[config.mk]
export PLATFORM = asap7
export DESIGN_NAME = buffer_scheduler
export DESIGN_NICKNAME = d
export VERILOG_FILES = /design/src/rtl/buffer_scheduler.sv
export SDC_FILE = /design/constraint.sdc
export NUM_CORES = 1
export LEC_CHECK = 0
export BUFFER_PORTS_ARGS = -buffer_cell BUFx2_ASAP7_75t_R
export CAP_MARGIN = 25
export CORE_AREA = 2.5 2.5 17.7 17.9
export CORNER = BC
export DETAILED_ROUTE_END_ITERATION = 8
export DIE_AREA = 0 0 20.2 20.4
export PLACE_DENSITY = 0.68
export RECOVER_POWER = 100
export SLEW_MARGIN = 40
export SYNTH_ARGS = -nofsm -noshare
export SYNTH_HDL_FRONTEND = slang
export SYNTH_SLANG_ARGS = --single-unit
[constraint.sdc]
# times in ps, capacitances in fF
create_clock -name clk -period 870 [get_ports clk]
set_clock_uncertainty 5 [all_clocks]
set_input_delay 0 -clock clk [delete_from_list [all_inputs] [get_ports clk]]
set_output_delay 0 -clock clk [all_outputs]
set_load 1 [all_outputs]
[src/rtl/buffer_scheduler.sv]
// Multi-channel FIFO read scheduler: on each tick pops the fullest non-empty channel,
// with tie-breaking set by latency/reliability/auto mode, and counts delivered/dropped entries.
module buffer_scheduler #(
    parameter int NCH       = 4,
    parameter int DEPTH     = 6,
    parameter int ENTRY_W   = 3,
    parameter int THRESHOLD = 3,
    parameter int CNT_W     = 8,
    localparam int OCC_W    = $clog2(DEPTH + 1),
    localparam int CH_W     = $clog2(NCH)
) (
    input  logic                   clk,
    input  logic                   rst,
    input  logic                   tick,
    input  logic [1:0]             mode_sel,
    input  logic [NCH-1:0]         push,
    input  logic [NCH*ENTRY_W-1:0] push_data,
    output logic [NCH-1:0]         push_ready,
    output logic [NCH*OCC_W-1:0]   occ,
    output logic                   out_valid,
    output logic [ENTRY_W-2:0]     out_data,
    output logic [CH_W-1:0]        out_ch,
    output logic                   mode_o,
    output logic [CNT_W-1:0]       read_cnt,
    output logic [CNT_W-1:0]       drop_cnt
);
    localparam int PTR_W = $clog2(DEPTH);

    // Push handshake: an entry is taken when push[i] and push_ready[i] are both high
    // on a rising clk edge; push_ready depends only on registered occupancy.
    logic [ENTRY_W-1:0] mem    [NCH][DEPTH];
    logic [PTR_W-1:0]   rd_ptr [NCH];
    logic [PTR_W-1:0]   wr_ptr [NCH];
    logic [OCC_W-1:0]   cnt    [NCH];

    logic [NCH-1:0]     push_ok;
    logic [NCH-1:0]     pop_dec;
    logic               any_thr;
    logic               lat_mode;
    logic               found;
    logic               pop_en;
    logic [OCC_W-1:0]   best;
    logic [CH_W-1:0]    sel_ch;
    logic [ENTRY_W-1:0] head;

    function automatic logic [PTR_W-1:0] ptr_inc(input logic [PTR_W-1:0] p);
        return (p == PTR_W'(DEPTH - 1)) ? '0 : p + 1'b1;
    endfunction

    always_comb begin
        any_thr = 1'b0;
        for (int i = 0; i < NCH; i++) begin
            if (cnt[i] >= OCC_W'(THRESHOLD)) any_thr = 1'b1;
        end
        lat_mode = mode_sel[1] ? any_thr : ~mode_sel[0];

        // Strict compare keeps the lowest index on ties, >= moves to the highest.
        found  = 1'b0;
        best   = '0;
        sel_ch = '0;
        for (int i = 0; i < NCH; i++) begin
            if (cnt[i] != '0) begin
                if (lat_mode ? (cnt[i] > best) : (cnt[i] >= best)) begin
                    found  = 1'b1;
                    best   = cnt[i];
                    sel_ch = CH_W'(i);
                end
            end
        end
        pop_en = tick && found;
        head   = mem[sel_ch][rd_ptr[sel_ch]];

        for (int i = 0; i < NCH; i++) begin
            push_ready[i]                = (cnt[i] != OCC_W'(DEPTH));
            push_ok[i]                   = push[i] && push_ready[i];
            pop_dec[i]                   = pop_en && (sel_ch == CH_W'(i));
            occ[i*OCC_W +: OCC_W]        = cnt[i];
        end
    end

    always_ff @(posedge clk) begin
        for (int i = 0; i < NCH; i++) begin
            if (push_ok[i]) mem[i][wr_ptr[i]] <= push_data[i*ENTRY_W +: ENTRY_W];
        end
    end

    always_ff @(posedge clk or posedge rst) begin
        if (rst) begin
            for (int i = 0; i < NCH; i++) begin
                rd_ptr[i] <= '0;
                wr_ptr[i] <= '0;
                cnt[i]    <= '0;
            end
            out_valid <= 1'b0;
            out_data  <= '0;
            out_ch    <= '0;
            mode_o    <= 1'b0;
            read_cnt  <= '0;
            drop_cnt  <= '0;
        end else begin
            for (int i = 0; i < NCH; i++) begin
                if (push_ok[i]) wr_ptr[i] <= ptr_inc(wr_ptr[i]);
                if (pop_dec[i]) rd_ptr[i] <= ptr_inc(rd_ptr[i]);
                cnt[i] <= cnt[i] + OCC_W'(push_ok[i]) - OCC_W'(pop_dec[i]);
            end
            out_valid <= 1'b0;
            if (pop_en) begin
                out_ch <= sel_ch;
                mode_o <= ~lat_mode;
                if (head[0]) begin
                    out_valid <= 1'b1;
                    out_data  <= head[ENTRY_W-1:1];
                    read_cnt  <= read_cnt + 1'b1;
                end else begin
                    drop_cnt  <= drop_cnt + 1'b1;
                end
            end
        end
    end
endmodule
---- After elaboration in Yosys (flattened, before gate mapping) ----
Memory sizes are Yosys's and may differ from the RTL's.
Cells that the tools add are included.
storage, ports and cells
  register bits ........................... 58
  memory bits (writable) .................. 72
  input bits .............................. 21
  memories kept ........................... 1
operators by class
  bitwise operators ....................... 9
  $lt $le $gt $ge ......................... 21
  reduce and logical (&&, ||, !) cells .... 20
  mux-type cells .......................... 61
  add/sub/neg operators ................... 18
  equal/unequal tests ..................... 15
memories
  name  depth  width  read ports  clocked after Yosys merged registers in  wr ports  RTL line  source
  mem   4      18     1           0                                        4         31        logic [ENTRY_W-1:0] mem [NCH][DEPTH];
operator list
  kind                                                         number
  two-way mux 18 bit                                           4
  two-way mux 3 bit                                            22
  demux 3 bit (select 3 bit)                                   4
  two-way mux 1 bit                                            25
  adder 3 x 1 -> 3 bit (second input constant)                 8
  == test 3 bit (second input constant)                        8
  >= comparator 4 bit (second input constant)                  5
  inverter 3 -> 4 bit                                          5
  adder 8 x 1 -> 8 bit (second input constant)                 2
  less-than comparator 4 x 1 -> 1 bit (second input constant)  4
  logical AND 1 bit                                            13
  adder 3 x 1 -> 3 bit                                         4
  >= comparator 3 x 2 -> 1 bit (second input constant)         4
  inequality test 3 bit (second input constant)                4
  nonzero test 3 bit                                           4
  subtractor 3 x 1 -> 3 bit                                    4
  binary-select mux 3 bit (select 3 bit)                       1
  >= comparator 3 bit                                          3
  greater-than comparator 3 bit                                3
  two-way mux 2 bit                                            4
  binary-select mux 3 bit (select 2 bit)                       1
  == test 2 bit (second input constant)                        2
  AND reduction 2 bit                                          2
  >= comparator 3 bit (second input constant)                  1
  5 further kinds                                              7

---- Depth between registers and ports, before layout ----
Gate-level depths: netlist of run 1.
  word-level depth ........................ 31
  depth in mapped cells ................... 17
  mapped depth without buffers ............ 14

---- Least setup slack after synthesis of run 1 ----
Ideal clock, no wire load.
  path type ............................... register to register
  start ................................... reg cnt, in the netlist occ[11]
  end ..................................... reg read_cnt[6]
  path slack .............................. 453.6 ps
  stages on the path, launching flop included .. 17
  arrival time ............................ 396.1 ps
  data required time ...................... 849.6 ps
  buffers on the path ..................... 3
  clock period less this slack ............ 416.4 ps
  cells stage by stage .................... DFFASRHQNx1 > OA211x2 > AO32x2 > OR5x1 > AND4x1 > OA211x2 > BUFx6f > NAND2x1 > AOI221x1 > OR5x1 > OAI21x1 > AO221x1 > AO221x1 > BUFx6f > BUFx3 > AND4x1 > XNOR2x1
on the way
  cells in the longest elaborated chain, start to end .. 27
  elaborated cells between the ends (all ways) .. 45
  classes of those cells .................. order compare (7); mux (32); bitwise (2); reduce/logical (3); memory (1)
ends and longest elaborated chain
  item                                                                  RTL line  source
  from (decl)                                                           34        logic [OCC_W-1:0] cnt [NCH];
  from (signal, indexed assignment)                                     104       cnt[i] <= cnt[i] + OCC_W'(push_ok[i]) - OCC_W'(pop_dec[i]);
  >= comparator 3 x 2 -> 1 bit                                          53        if (cnt[i] >= OCC_W'(THRESHOLD)) any_thr = 1'b1;
  two-way mux 1 bit                                                     53
  two-way mux 1 bit                                                     55        lat_mode = mode_sel[1] ? any_thr : ~mode_sel[0];
  two-way mux 1 bit                                                     63        if (lat_mode ? (cnt[i] > best) : (cnt[i] >= best)) begin
  two-way mux 3 bit                                                     63
  two-way mux 3 bit                                                     62        if (cnt[i] != '0) begin
  >= comparator 3 bit or greater-than comparator 3 bit (tied branches)  63
  two-way mux 1 bit                                                     63
  (+9 left out)                                                         --
  two-way mux 2 bit                                                     62
  inverter 2 -> 3 bit (not written as such)                             71        head = mem[sel_ch][rd_ptr[sel_ch]];
  binary-select mux 3 bit (select 2 bit)                                71
  two-way mux 3 bit (not written as such) (2 in series)                 71
  inverter 3 -> 4 bit (not written as such)                             71
  binary-select mux 3 bit (select 3 bit)                                71
  two-way mux 3 bit (not written as such) (2 in series)                 71
  AND reduction 2 bit (no source line) (*)                              --
  to (signal assigned)                                                  113       read_cnt <= read_cnt + 1'b1;
  to (decl)                                                             24        output logic [CNT_W-1:0] read_cnt,
Mark *: on every way between the ends. The rest lies on a longest branch, timed or not. The select of a mux whose other input is x is not followed.
A chain may end at the register's enable or synchronous reset.

---- Worst setup path after layout of run 1 ----
  start ................................... reg cnt, in the netlist occ[4]
  end ..................................... reg read_cnt[0]
on the way
  cells in the longest elaborated chain, start to end .. 29
  elaborated cells between the ends (all ways) .. 47
  classes of those cells .................. order compare (7); mux (34); bitwise (2); reduce/logical (3); memory (1)
ends and longest elaborated chain
  item                                                                  RTL line
  >= comparator 3 x 2 -> 1 bit                                          53
  two-way mux 1 bit (3 in series)                                       53
  two-way mux 1 bit                                                     55
  two-way mux 1 bit                                                     63
  two-way mux 3 bit                                                     63
  two-way mux 3 bit                                                     62
  >= comparator 3 bit or greater-than comparator 3 bit (tied branches)  63
  two-way mux 1 bit                                                     63
  (+9 left out)                                                         --
  two-way mux 2 bit                                                     62
  inverter 2 -> 3 bit (not written as such)                             71
  binary-select mux 3 bit (select 2 bit)                                71
  two-way mux 3 bit (not written as such) (2 in series)                 71
  inverter 3 -> 4 bit (not written as such)                             71
  binary-select mux 3 bit (select 3 bit)                                71
  two-way mux 3 bit (not written as such) (2 in series)                 71
  AND reduction 2 bit (no source line) (*)                              --
Marks and branches as above.

==> metrics.txt, run 1 <==
status=completed; Seq/Total Area, Yosys=42.0%; full die area=412 um^2; Slowest cell on crit path=DFFASRHQNx1; antenna cells=0; fin nets=964; CP Capture Type=register; adder-cell share of the synthesized area=0.798%; HP Class=input port to register; relative slew slack=a little over 40%; max_cap viols=0; Final Hold Fails=0; Clock Sink Count=between 100 and 150; ys flop type=DFFHQNx1; Root Buffer=BUFx4; top-count cell post-synth=AO21x1; Synth Register Bits=130; endpoints failing setup=0; Post-Synthesis Cells=745; PortBufs=58; Crit Path Class=register to register; critical path peak fanout=20; Top Ports=59; layout cell share with drive strength beyond 1=32.6%; total grt overflow=0; Die Ht=20.4 um; Final min period=a little over 500 ps; core area=229 um^2; Worst-Margin Slew=around 190 ps; Tcrit/Tclk final=between 50% and 60%; Final TNS setup=0 ps; post-synth top area cell=DFFASRHQNx1; Netlist Area Pre-Place=102 um^2; initial DRC count=about 160; Distinct cells, synth=43; post-CTS setup repair buffer count=0; Initial Utilization=between 40 and 50%; dpl cell area=109 um^2; complex-gate fraction of the synthesized area=23.0%; Skew-Pair Late Insertion Delay=between 60 and 70 ps; Core Util, Final=53.3%; main combinational cell family by area after synthesis=compound AO/OA/AOI/OAI gates; Post-synth top cells=AO21x1 (104), DFFHQNx1 (72), INVx1 (72); RSZ-0062 raised after global routing=no; Slew Viols, Final=0; final wirelength=between 2 and 2.5 mm; via-per-instance ratio=6.79; CP peak stage delay=around 73 ps; CTS Buffer Depth=2; Critical Path AT=557 ps; Async SR Flop Fraction=44.6%; max frequency=approximately 1.9 GHz; DR WL/cell=2.03 um; post-route ant nets=0; post-route cell area=122 um^2; Critical Path Source Type=register; first-pass GRT wire length=3.39 mm; Clock transition at path regs=approximately 11 ps; Final GP Congestion=0.568; critical-path cell list=OA222x2 > AO32x1 > AND2x2 > OA31x2 > AO211x2 > AO31x2 > AO21x1 > AO32x1 > AO21x1 > OA211x2 > AO221x1 > NAND2x1 > INVx1 > XNOR2x1; YS warnings=1; CTS Buf Count=17; vias after detailed routing=7213; Simple-Gate Fraction of Synth Area=~22%; Synth top area share=a little over a fifth; CTS H-tree depth=4; xor-xnor portion of the synthesized cell area=between 6 and 7%; HPWL after DPL=1.61 mm; largest cells by area after synthesis=DFFASRHQNx1 (21%), DFFHQNx1 (21%), AO21x1 (8.9%); Die Wd=20.2 um; CTS tree=built; largest net degree at the start of global routing=approximately 60; Mean Syn Cell Area=0.137 um^2; Layout area overhead=19.0%; FILL cells=between 1k and 1.5k; Total Routing Usage GR=between 6 and 7%; Worst EP required=911 ps; # DRC=0; row count=56; vias in the first global route=about 6.5k; DR pass1 iterations=4
[cell usage in the layout, fill, tap and decap left out, types with 19 or more instances in the layout]
cell,netlist,layout
TIEHIx1,1,58
DFFHQNx1,72,72
OA21x2,25,25
INVx1,72,74
AND2x2,47,47
NAND2x1,38,38
DFFASRHQNx1,58,58
OAI21x1,19,19
AO21x1,104,105
NOR2x1,71,71
AND3x1,43,43
XNOR2x2,27,27
BUFx2,26,157
[path summary, 6_finish.rpt]
check	startpoint	end	slack [ps]	cells past startpoint
worst max-delay path	occ[4]$_DFF_PP0_	read_cnt[0]$_DFFE_PP0P_	354	14
worst min-delay path	push_data[7]	mem[2][13]$_DFFE_PP_	2	6
worst max register to register	occ[4]$_DFF_PP0_	read_cnt[0]$_DFFE_PP0P_	354	14
worst min register to register	read_cnt[7]$_DFFE_PP0P_	read_cnt[7]$_DFFE_PP0P_	35	1
max in group asynchronous	rst	read_cnt[5]$_DFFE_PP0P_	797	6
min in group asynchronous	rst	drop_cnt[4]$_DFFE_PP0P_	26	6
[metrics by stage]
stage                     setup WS, ps  instances  hold WS (ps)
final                              354       1063          2.18
after global routing               333       1063         0.689
after CTS                          373       1063        0.0100
after detailed placement           376        938          18.3
after global placement             379        938          17.8
after floorplan                    454        802         -1.42
[flip-flops by register name (all words and copies together) (netlist names)]
signal,count
mem,72
out_valid,1
mode_o,1
rd_ptr,12
occ,12
drop_cnt,8
out_data,2
wr_ptr,12
read_cnt,8
out_ch,2
[timing repair]
action	in CTS	in global routing
gates resized for setup	0	0
hold endpoints to repair	168	0
hold buffers	94	0
[final cells by class]
| cell class | count | area, um^2 | area share (%) |
|---|---|---|---|
| multi-input combinational | 505 | 53.0 | 43.5 |
| tap | 112 | 3.27 | 2.68 |
| inverter | 74 | 3.24 | 2.66 |
| tie | 58 | 2.54 | 2.08 |
| timing repair buffer | 153 | 11.2 | 9.16 |
| clock buffer | 30 | 5.53 | 4.54 |
| sequential | 130 | 43.0 | 35.3 |
| clock inverter | 1 | 0.0729 | 0.0599 |
[cell families (layout without fill, tap and decap cells)]
family | after synthesis | in the layout
buffers and inverters | 109 | 258
other | 1 | 58
flip-flops | 130 | 130
AO/OA/AOI/OAI | 216 | 216
XOR/XNOR | 40 | 40
adder cells (fa/ha/maj) | 4 | 4
AND/OR/NAND/NOR | 245 | 245
[per-layer routing]
layer	wire [um]	global-route usage (%)	share of wire, %	vias to the layer above
M1	-	-	-	2860
M2	893	15.0	41	3960
M3	1060	12.6	49	340
M4	146	1.43	6.8	53
M5	57	1.76	2.6	0
M6	0	0	0	0
M7	0	0	0	-
[worst max-delay path: cells and delay by family, from the launching register on]
family	cells	cell delay, ps
compound gates	10	334
simple gates	2	52
flops	1	73
xor+xnor	1	10
buf+inv	1	16
Power of run 1 is left out: the tool's default activity adds up to more than one toggle a clock period on the data nets, which glitch-free logic cannot reach.
==> run 2: changes to the inputs <==
==> constraint.sdc (replaced) <==
# times in ps, capacitances in fF
create_clock -name clk -period 540 [get_ports clk]
set_clock_uncertainty 5 [all_clocks]
set_input_delay 0 -clock clk [delete_from_list [all_inputs] [get_ports clk]]
set_output_delay 0 -clock clk [all_outputs]
set_load 1 [all_outputs]
==> metrics.txt, run 2 (synthesis results as in run 1) <==
status=completed (unchanged); CTS Buffer Depth=2 (unchanged); fin worst setup slack=40.7 ps (was 354 ps); via-per-instance ratio=6.85 (was 6.79); HP Class=input port to register (unchanged); Top Ports=59 (unchanged); Skew-Pair Late Insertion Delay=66 ps (was 62 ps); HPWL after DPL=1.60 mm (was 1.61 mm); commonest non-fill, non-tap cells in the layout=BUFx2 (170), AO21x1 (105), INVx1 (74) (was BUFx2 (157), AO21x1 (105), INVx1 (74)); RSZ-0062 raised after global routing=no (unchanged); Slowest cell on crit path=DFFASRHQNx1 (unchanged); Slew Viols, Final=0 (unchanged); first-pass GRT wire length=3.41 mm (was 3.39 mm); Resized cells post-CTS=0 (unchanged); Final Hold Fails=0 (unchanged); Total Routing Usage GR=6.39% (was 6.34%); Layout area overhead=21.2% (was 19.0%); Final TNS setup=0 ps (unchanged); antenna cells=0 (unchanged); vias in the first global route=6651 (was 6498); Clock Sink Count=130 (unchanged); Initial Utilization=44.8% (unchanged); Clock transition at path regs=14 ps (was 11 ps); PortBufs=58 (unchanged); Critical Path AT=540 ps (was 557 ps); Final min period=499 ps (was 516 ps); Root Buffer=BUFx4 (unchanged); largest net degree at the start of global routing=59 (unchanged); full die area=412 um^2 (unchanged); DR pass1 iterations=4 (unchanged); final wirelength=2.16 mm (about the same); vias after detailed routing=7419 (was 7213); delay-heaviest family, CP=compound AO/OA/AOI/OAI gates (unchanged); most common cell after layout, fill and taps aside=BUFx2 (unchanged); max_cap viols=0 (unchanged); # DRC=0 (unchanged); row count=56 (unchanged); Inst Count DP=945 (was 938); endpoints failing setup=0 (unchanged); critical-path cell list=OA222x2 > AO32x1 > OA21x2 > OR4x1 > AO31x2 > AO21x1 > AO32x1 > AO21x1 > OA211x2 > AO221x1 > NAND2x1 > INVx1 > XNOR2x1 (was OA222x2 > AO32x1 > AND2x2 > OA31x2 > AO211x2 > AO31x2 > AO21x1 > AO32x1 > AO21x1 > OA211x2 > AO221x1 > NAND2x1 > INVx1 > XNOR2x1); post-route ant nets=0 (unchanged); Largest register FFs=72 (unchanged); initial DRC count=212 (was 155); CTS H-tree depth=4 (unchanged); relative slew slack=39.2% (was 41.3%); CTS Buf Count=17 (unchanged); fin nets=983 (was 964); DR WL/cell=1.99 um (was 2.03 um); CP Capture Type=register (unchanged); CTS tree=built (unchanged); Die Ht=20.4 um (unchanged); Crit Path Class=register to register (unchanged); Critical path buffers and inverters=1 (unchanged); critical path peak fanout=20 (unchanged); Tcrit/Tclk final=92.5% (was 59.3%); Die Wd=20.2 um (unchanged); layout cell share with drive strength beyond 1=34.0% (was 32.6%); Worst-Margin Slew=195 ps (was 188 ps); Final GP Congestion=0.546 (was 0.568); pre-CTS setup slack=64.5 ps (was 376 ps); Critical Path Source Type=register (unchanged); Final Instance Count excl. Fillers=1083 (was 1063); core area=229 um^2 (unchanged); total grt overflow=0 (unchanged); Worst EP required=581 ps (was 911 ps); max frequency=2.00 GHz (was 1.94 GHz); CP peak stage delay=63 ps (was 73 ps)
run 2: tightest hold or removal path, cell delays in order:
cell and delay (ps):
BUFx2 10, BUFx2 11, BUFx2 12, BUFx2 13, AND2x2 16, XNOR2x2 18
run 2: through the flow:
step	hold slack [ps]	area [um^2]	utilization (%)
after floorplan	-1.42	105	-
after global placement	17.8	110	48.1
after detailed placement	17.6	110	48.1
after CTS	0.285	124	54.3
after global routing	0.171	124	54.3
final	1.07	124	54.3
run 2: path summary, 6_finish.rpt:
kind	startpoint	end	slack [ps]	cells past startpoint
max	occ[3]$_DFF_PP0_	read_cnt[0]$_DFFE_PP0P_	41	13
min	push[3]	wr_ptr[0]$_DFFE_PP0P_	1	6
max reg2reg	occ[3]$_DFF_PP0_	read_cnt[0]$_DFFE_PP0P_	41	13
min reg2reg	read_cnt[7]$_DFFE_PP0P_	read_cnt[7]$_DFFE_PP0P_	34	1
max in group asynchronous	rst	wr_ptr[10]$_DFFE_PP0P_	464	6
min in group asynchronous	rst	occ[9]$_DFF_PP0_	26	6
run 2: final cells by class:
| cell class | instances | area, um^2 |
|---|---|---|
| repair buffers | 172 | 12.6 |
| clock inverters | 8 | 0.875 |
| well taps | 112 | 3.27 |
| flip-flops and latches | 130 | 43.0 |
| fillers | 1213 | 105 |
| clock buffers | 24 | 5.58 |
| inverters | 74 | 3.24 |
| tie cells | 58 | 2.54 |
| multi-input cells | 505 | 53.0 |
run 2: metal layers:
metal / global-route usage (%) / part of all wire (%) / routed length [um]
M4: 1.65 / 6.9 / 148
M5: 1.57 / 2.3 / 50
M6: 0 / 0 / 0
M3: 12.6 / 49 / 1050
M7: 0 / 0 / 0
M2: 15.2 / 42 / 904
run 2: repair_timing:
item | in CTS | in global routing
setup buffers | 0 | 0
setup endpoints to repair | 0 | 0
endpoints found under the hold margin | 167 | 7
hold buffers | 104 | 2
Power of run 2 is left out for the same reason.
==> run 3: changes to the inputs <==
--- a/config.mk
+++ b/config.mk
@@ -7,12 +7,11 @@
 export LEC_CHECK = 0
 export BUFFER_PORTS_ARGS = -buffer_cell BUFx2_ASAP7_75t_R
 export CAP_MARGIN = 25
-export CORE_AREA = 2.5 2.5 17.7 17.9
+export CORE_AREA = 2.5 2.5 18.6 18.8
 export CORNER = BC
 export DETAILED_ROUTE_END_ITERATION = 8
-export DIE_AREA = 0 0 20.2 20.4
-export PLACE_DENSITY = 0.68
-export RECOVER_POWER = 100
+export DIE_AREA = 0 0 21.1 21.3
+export PLACE_DENSITY = 0.63
 export SLEW_MARGIN = 40
 export SYNTH_ARGS = -nofsm -noshare
 export SYNTH_HDL_FRONTEND = slang
==> metrics.txt, run 3 (synthesis results as in run 1) <==
r2r worst-path depth=13 (unchanged); RSZ-0062 raised after global routing=no (unchanged); Total Routing Usage GR=5.95% (was 6.39%); fin nets=966 (was 983); PortBufs=58 (unchanged); first-pass GRT wire length=3.50 mm (was 3.41 mm); largest net degree at the start of global routing=59 (unchanged); relative slew slack=57.2% (was 39.2%); M2 Wirelength=954 um (was 904 um); Worst R2R Start=occ[5]$_DFF_PP0_ (was occ[3]$_DFF_PP0_); CP peak stage delay=59 ps (was 63 ps); Largest register FFs=72 (unchanged); # DRC=0 (unchanged); status=completed (unchanged); CP Capture Type=register (unchanged); commonest non-fill, non-tap cells in the layout=BUFx2 (150), AO21x1 (104), INVx1 (73) (was BUFx2 (170), AO21x1 (105), INVx1 (74)); Clock transition at path regs=13 ps (was 14 ps); Core Util, Final=47.6% (was 54.3%); M3 Wirelength=1.07 mm (was 1.05 mm); post-route ant nets=0 (unchanged); Hold Path Sink=mode_o$_DFFE_PP0P_ (was wr_ptr[0]$_DFFE_PP0P_); antenna cells=0 (unchanged); Worst R2R Setup Slack=55 ps (was 41 ps); Final Hold Fails=0 (unchanged); Clock Sink Count=130 (unchanged); HP Start=mode_sel[1] (was push[3]); max frequency=2.06 GHz (was 2.00 GHz); full die area=449 um^2 (was 412 um^2); Layout area overhead=18.8% (was 21.2%); via-per-instance ratio=6.79 (was 6.85); Root Buffer=BUFx4 (unchanged); CTS Buf Count=17 (unchanged); Tcrit/Tclk final=89.8% (was 92.5%); Critical Path AT=527 ps (was 540 ps); CTS H-tree depth=4 (unchanged); most frequent CP cell=AND2x2; hold path depth=6 (unchanged); max_cap viols=0 (unchanged); Worst EP required=582 ps (was 581 ps); critical path peak fanout=20 (unchanged); Slowest cell on crit path=DFFASRHQNx1 (unchanged); DR pass1 iterations=4 (unchanged); HP Class=input port to register (unchanged); Top Ports=59 (unchanged); Final TNS setup=0 ps (unchanged); Skew-Pair Late Insertion Delay=63 ps (was 66 ps); FILL cells=1337 (was 1213); Final min period=485 ps (was 499 ps); CTS Buffer Depth=2 (unchanged); Critical path buffers and inverters=0 (was 1); delay-heaviest family, CP=compound AO/OA/AOI/OAI gates (unchanged); endpoints failing setup=0 (unchanged); layout cell share with drive strength beyond 1=33.1% (was 34.0%); DR WL/cell=2.07 um (was 1.99 um); Die Ht=21.3 um (was 20.4 um); Crit Path Class=register to register (unchanged); Worst-Margin Slew=137 ps (was 195 ps); Critical Path Source Type=register (unchanged); Slew Viols, Final=0 (unchanged); Initial Utilization=40.1% (was 44.8%); initial DRC count=223 (was 212); vias in the first global route=6528 (was 6651); core area=255 um^2 (was 229 um^2); HPWL after DPL=1.65 mm (was 1.60 mm); post-CTS setup repair buffer count=0 (unchanged); CTS tree=built (unchanged); Die Wd=21.1 um (was 20.2 um); row count=59 (was 56); final wirelength=2.22 mm (was 2.16 mm); vias after detailed routing=7281 (was 7419); critical-path cell list=AND3x1 > AO32x2 > AND2x2 > OA31x2 > AO211x2 > AO31x2 > AND2x2 > AO221x2 > AOI211x1 > OA211x2 > AO221x1 > OR3x1 > XNOR2x2 (was OA222x2 > AO32x1 > OA21x2 > OR4x1 > AO31x2 > AO21x1 > AO32x1 > AO21x1 > OA211x2 > AO221x1 > NAND2x1 > INVx1 > XNOR2x1); most common cell after layout, fill and taps aside=BUFx2 (unchanged); routed wl M4=138 um (was 148 um); Final GP Congestion=0.562 (was 0.546); FF-to-FF End=drop_cnt[6]$_DFFE_PP0P_ (was read_cnt[0]$_DFFE_PP0P_); total grt overflow=0 (unchanged)
[run 3: layer usage]
metal  global-route usage [%]  share of wire [%]  up-vias
M1                          -                  -     2864
M6                          0                  0        0
M2                       14.5                 43     4037
M3                       11.5                 48      324
M5                       1.60                2.7        0
M4                       1.34                6.2       56
M7                          0                  0        -
[run 3: per-stage QoR]
step	area, um^2	hold slack (ps)	instances	setup WS [ps]
after detailed placement	110	17.8	950	62.3
after CTS	122	0.381	1072	60.1
final	122	1.88	1072	54.9
after floorplan	105	-1.42	802	124
after global placement	110	17.7	950	68.0
after global routing	122	0.496	1072	40.7
[run 3: final cells by class]
class / count / area, um^2 / area share (%)
Clock buffer: 24 / 4.30 / 3.54
Tap cell: 118 / 3.44 / 2.83
Tie cell: 58 / 2.54 / 2.09
Sequential cell: 130 / 43.0 / 35.3
Multi-Input combinational cell: 505 / 53.0 / 43.6
Clock inverter: 8 / 0.627 / 0.516
Inverter: 74 / 3.27 / 2.69
Timing Repair Buffer: 155 / 11.4 / 9.38
[run 3: worst reg2reg max path, stage by stage, from the launching register on]
cell         delay [ps]
DFFASRHQNx1          59
AND3x1               33
AO32x2               34
AND2x2               19
OA31x2               24
AO211x2              23
AO31x2               35
AND2x2               37
AO221x2              46
AOI211x1             13
OA211x2              26
AO221x1              55
OR3x1                39
XNOR2x2              21
[run 3: worst max-delay path by stage]
stage	slack (ps)	endpoint	from	depth (start not counted)
6_report	55	drop_cnt[6]$_DFFE_PP0P_	occ[5]$_DFF_PP0_	13
2_1_floorplan	124	read_cnt[6]$_DFFE_PP0P_	occ[11]$_DFF_PP0_	16
4_1_cts	60	out_data[1]$_DFFE_PP0P_	occ[5]$_DFF_PP0_	13
3_5_place_dp	62	out_data[1]$_DFFE_PP0P_	occ[3]$_DFF_PP0_	13
3_3_place_gp	68	out_data[0]$_DFFE_PP0P_	occ[3]$_DFF_PP0_	13
5_1_grt	41	out_data[1]$_DFFE_PP0P_	occ[5]$_DFF_PP0_	13
[run 3: timing repair]
item                                   4_1_cts  5_1_grt
hold buffers                                90        0
endpoints found under the hold margin      166        0
gates resized for setup                      0        0
Power of run 3 is left out for the same reason.
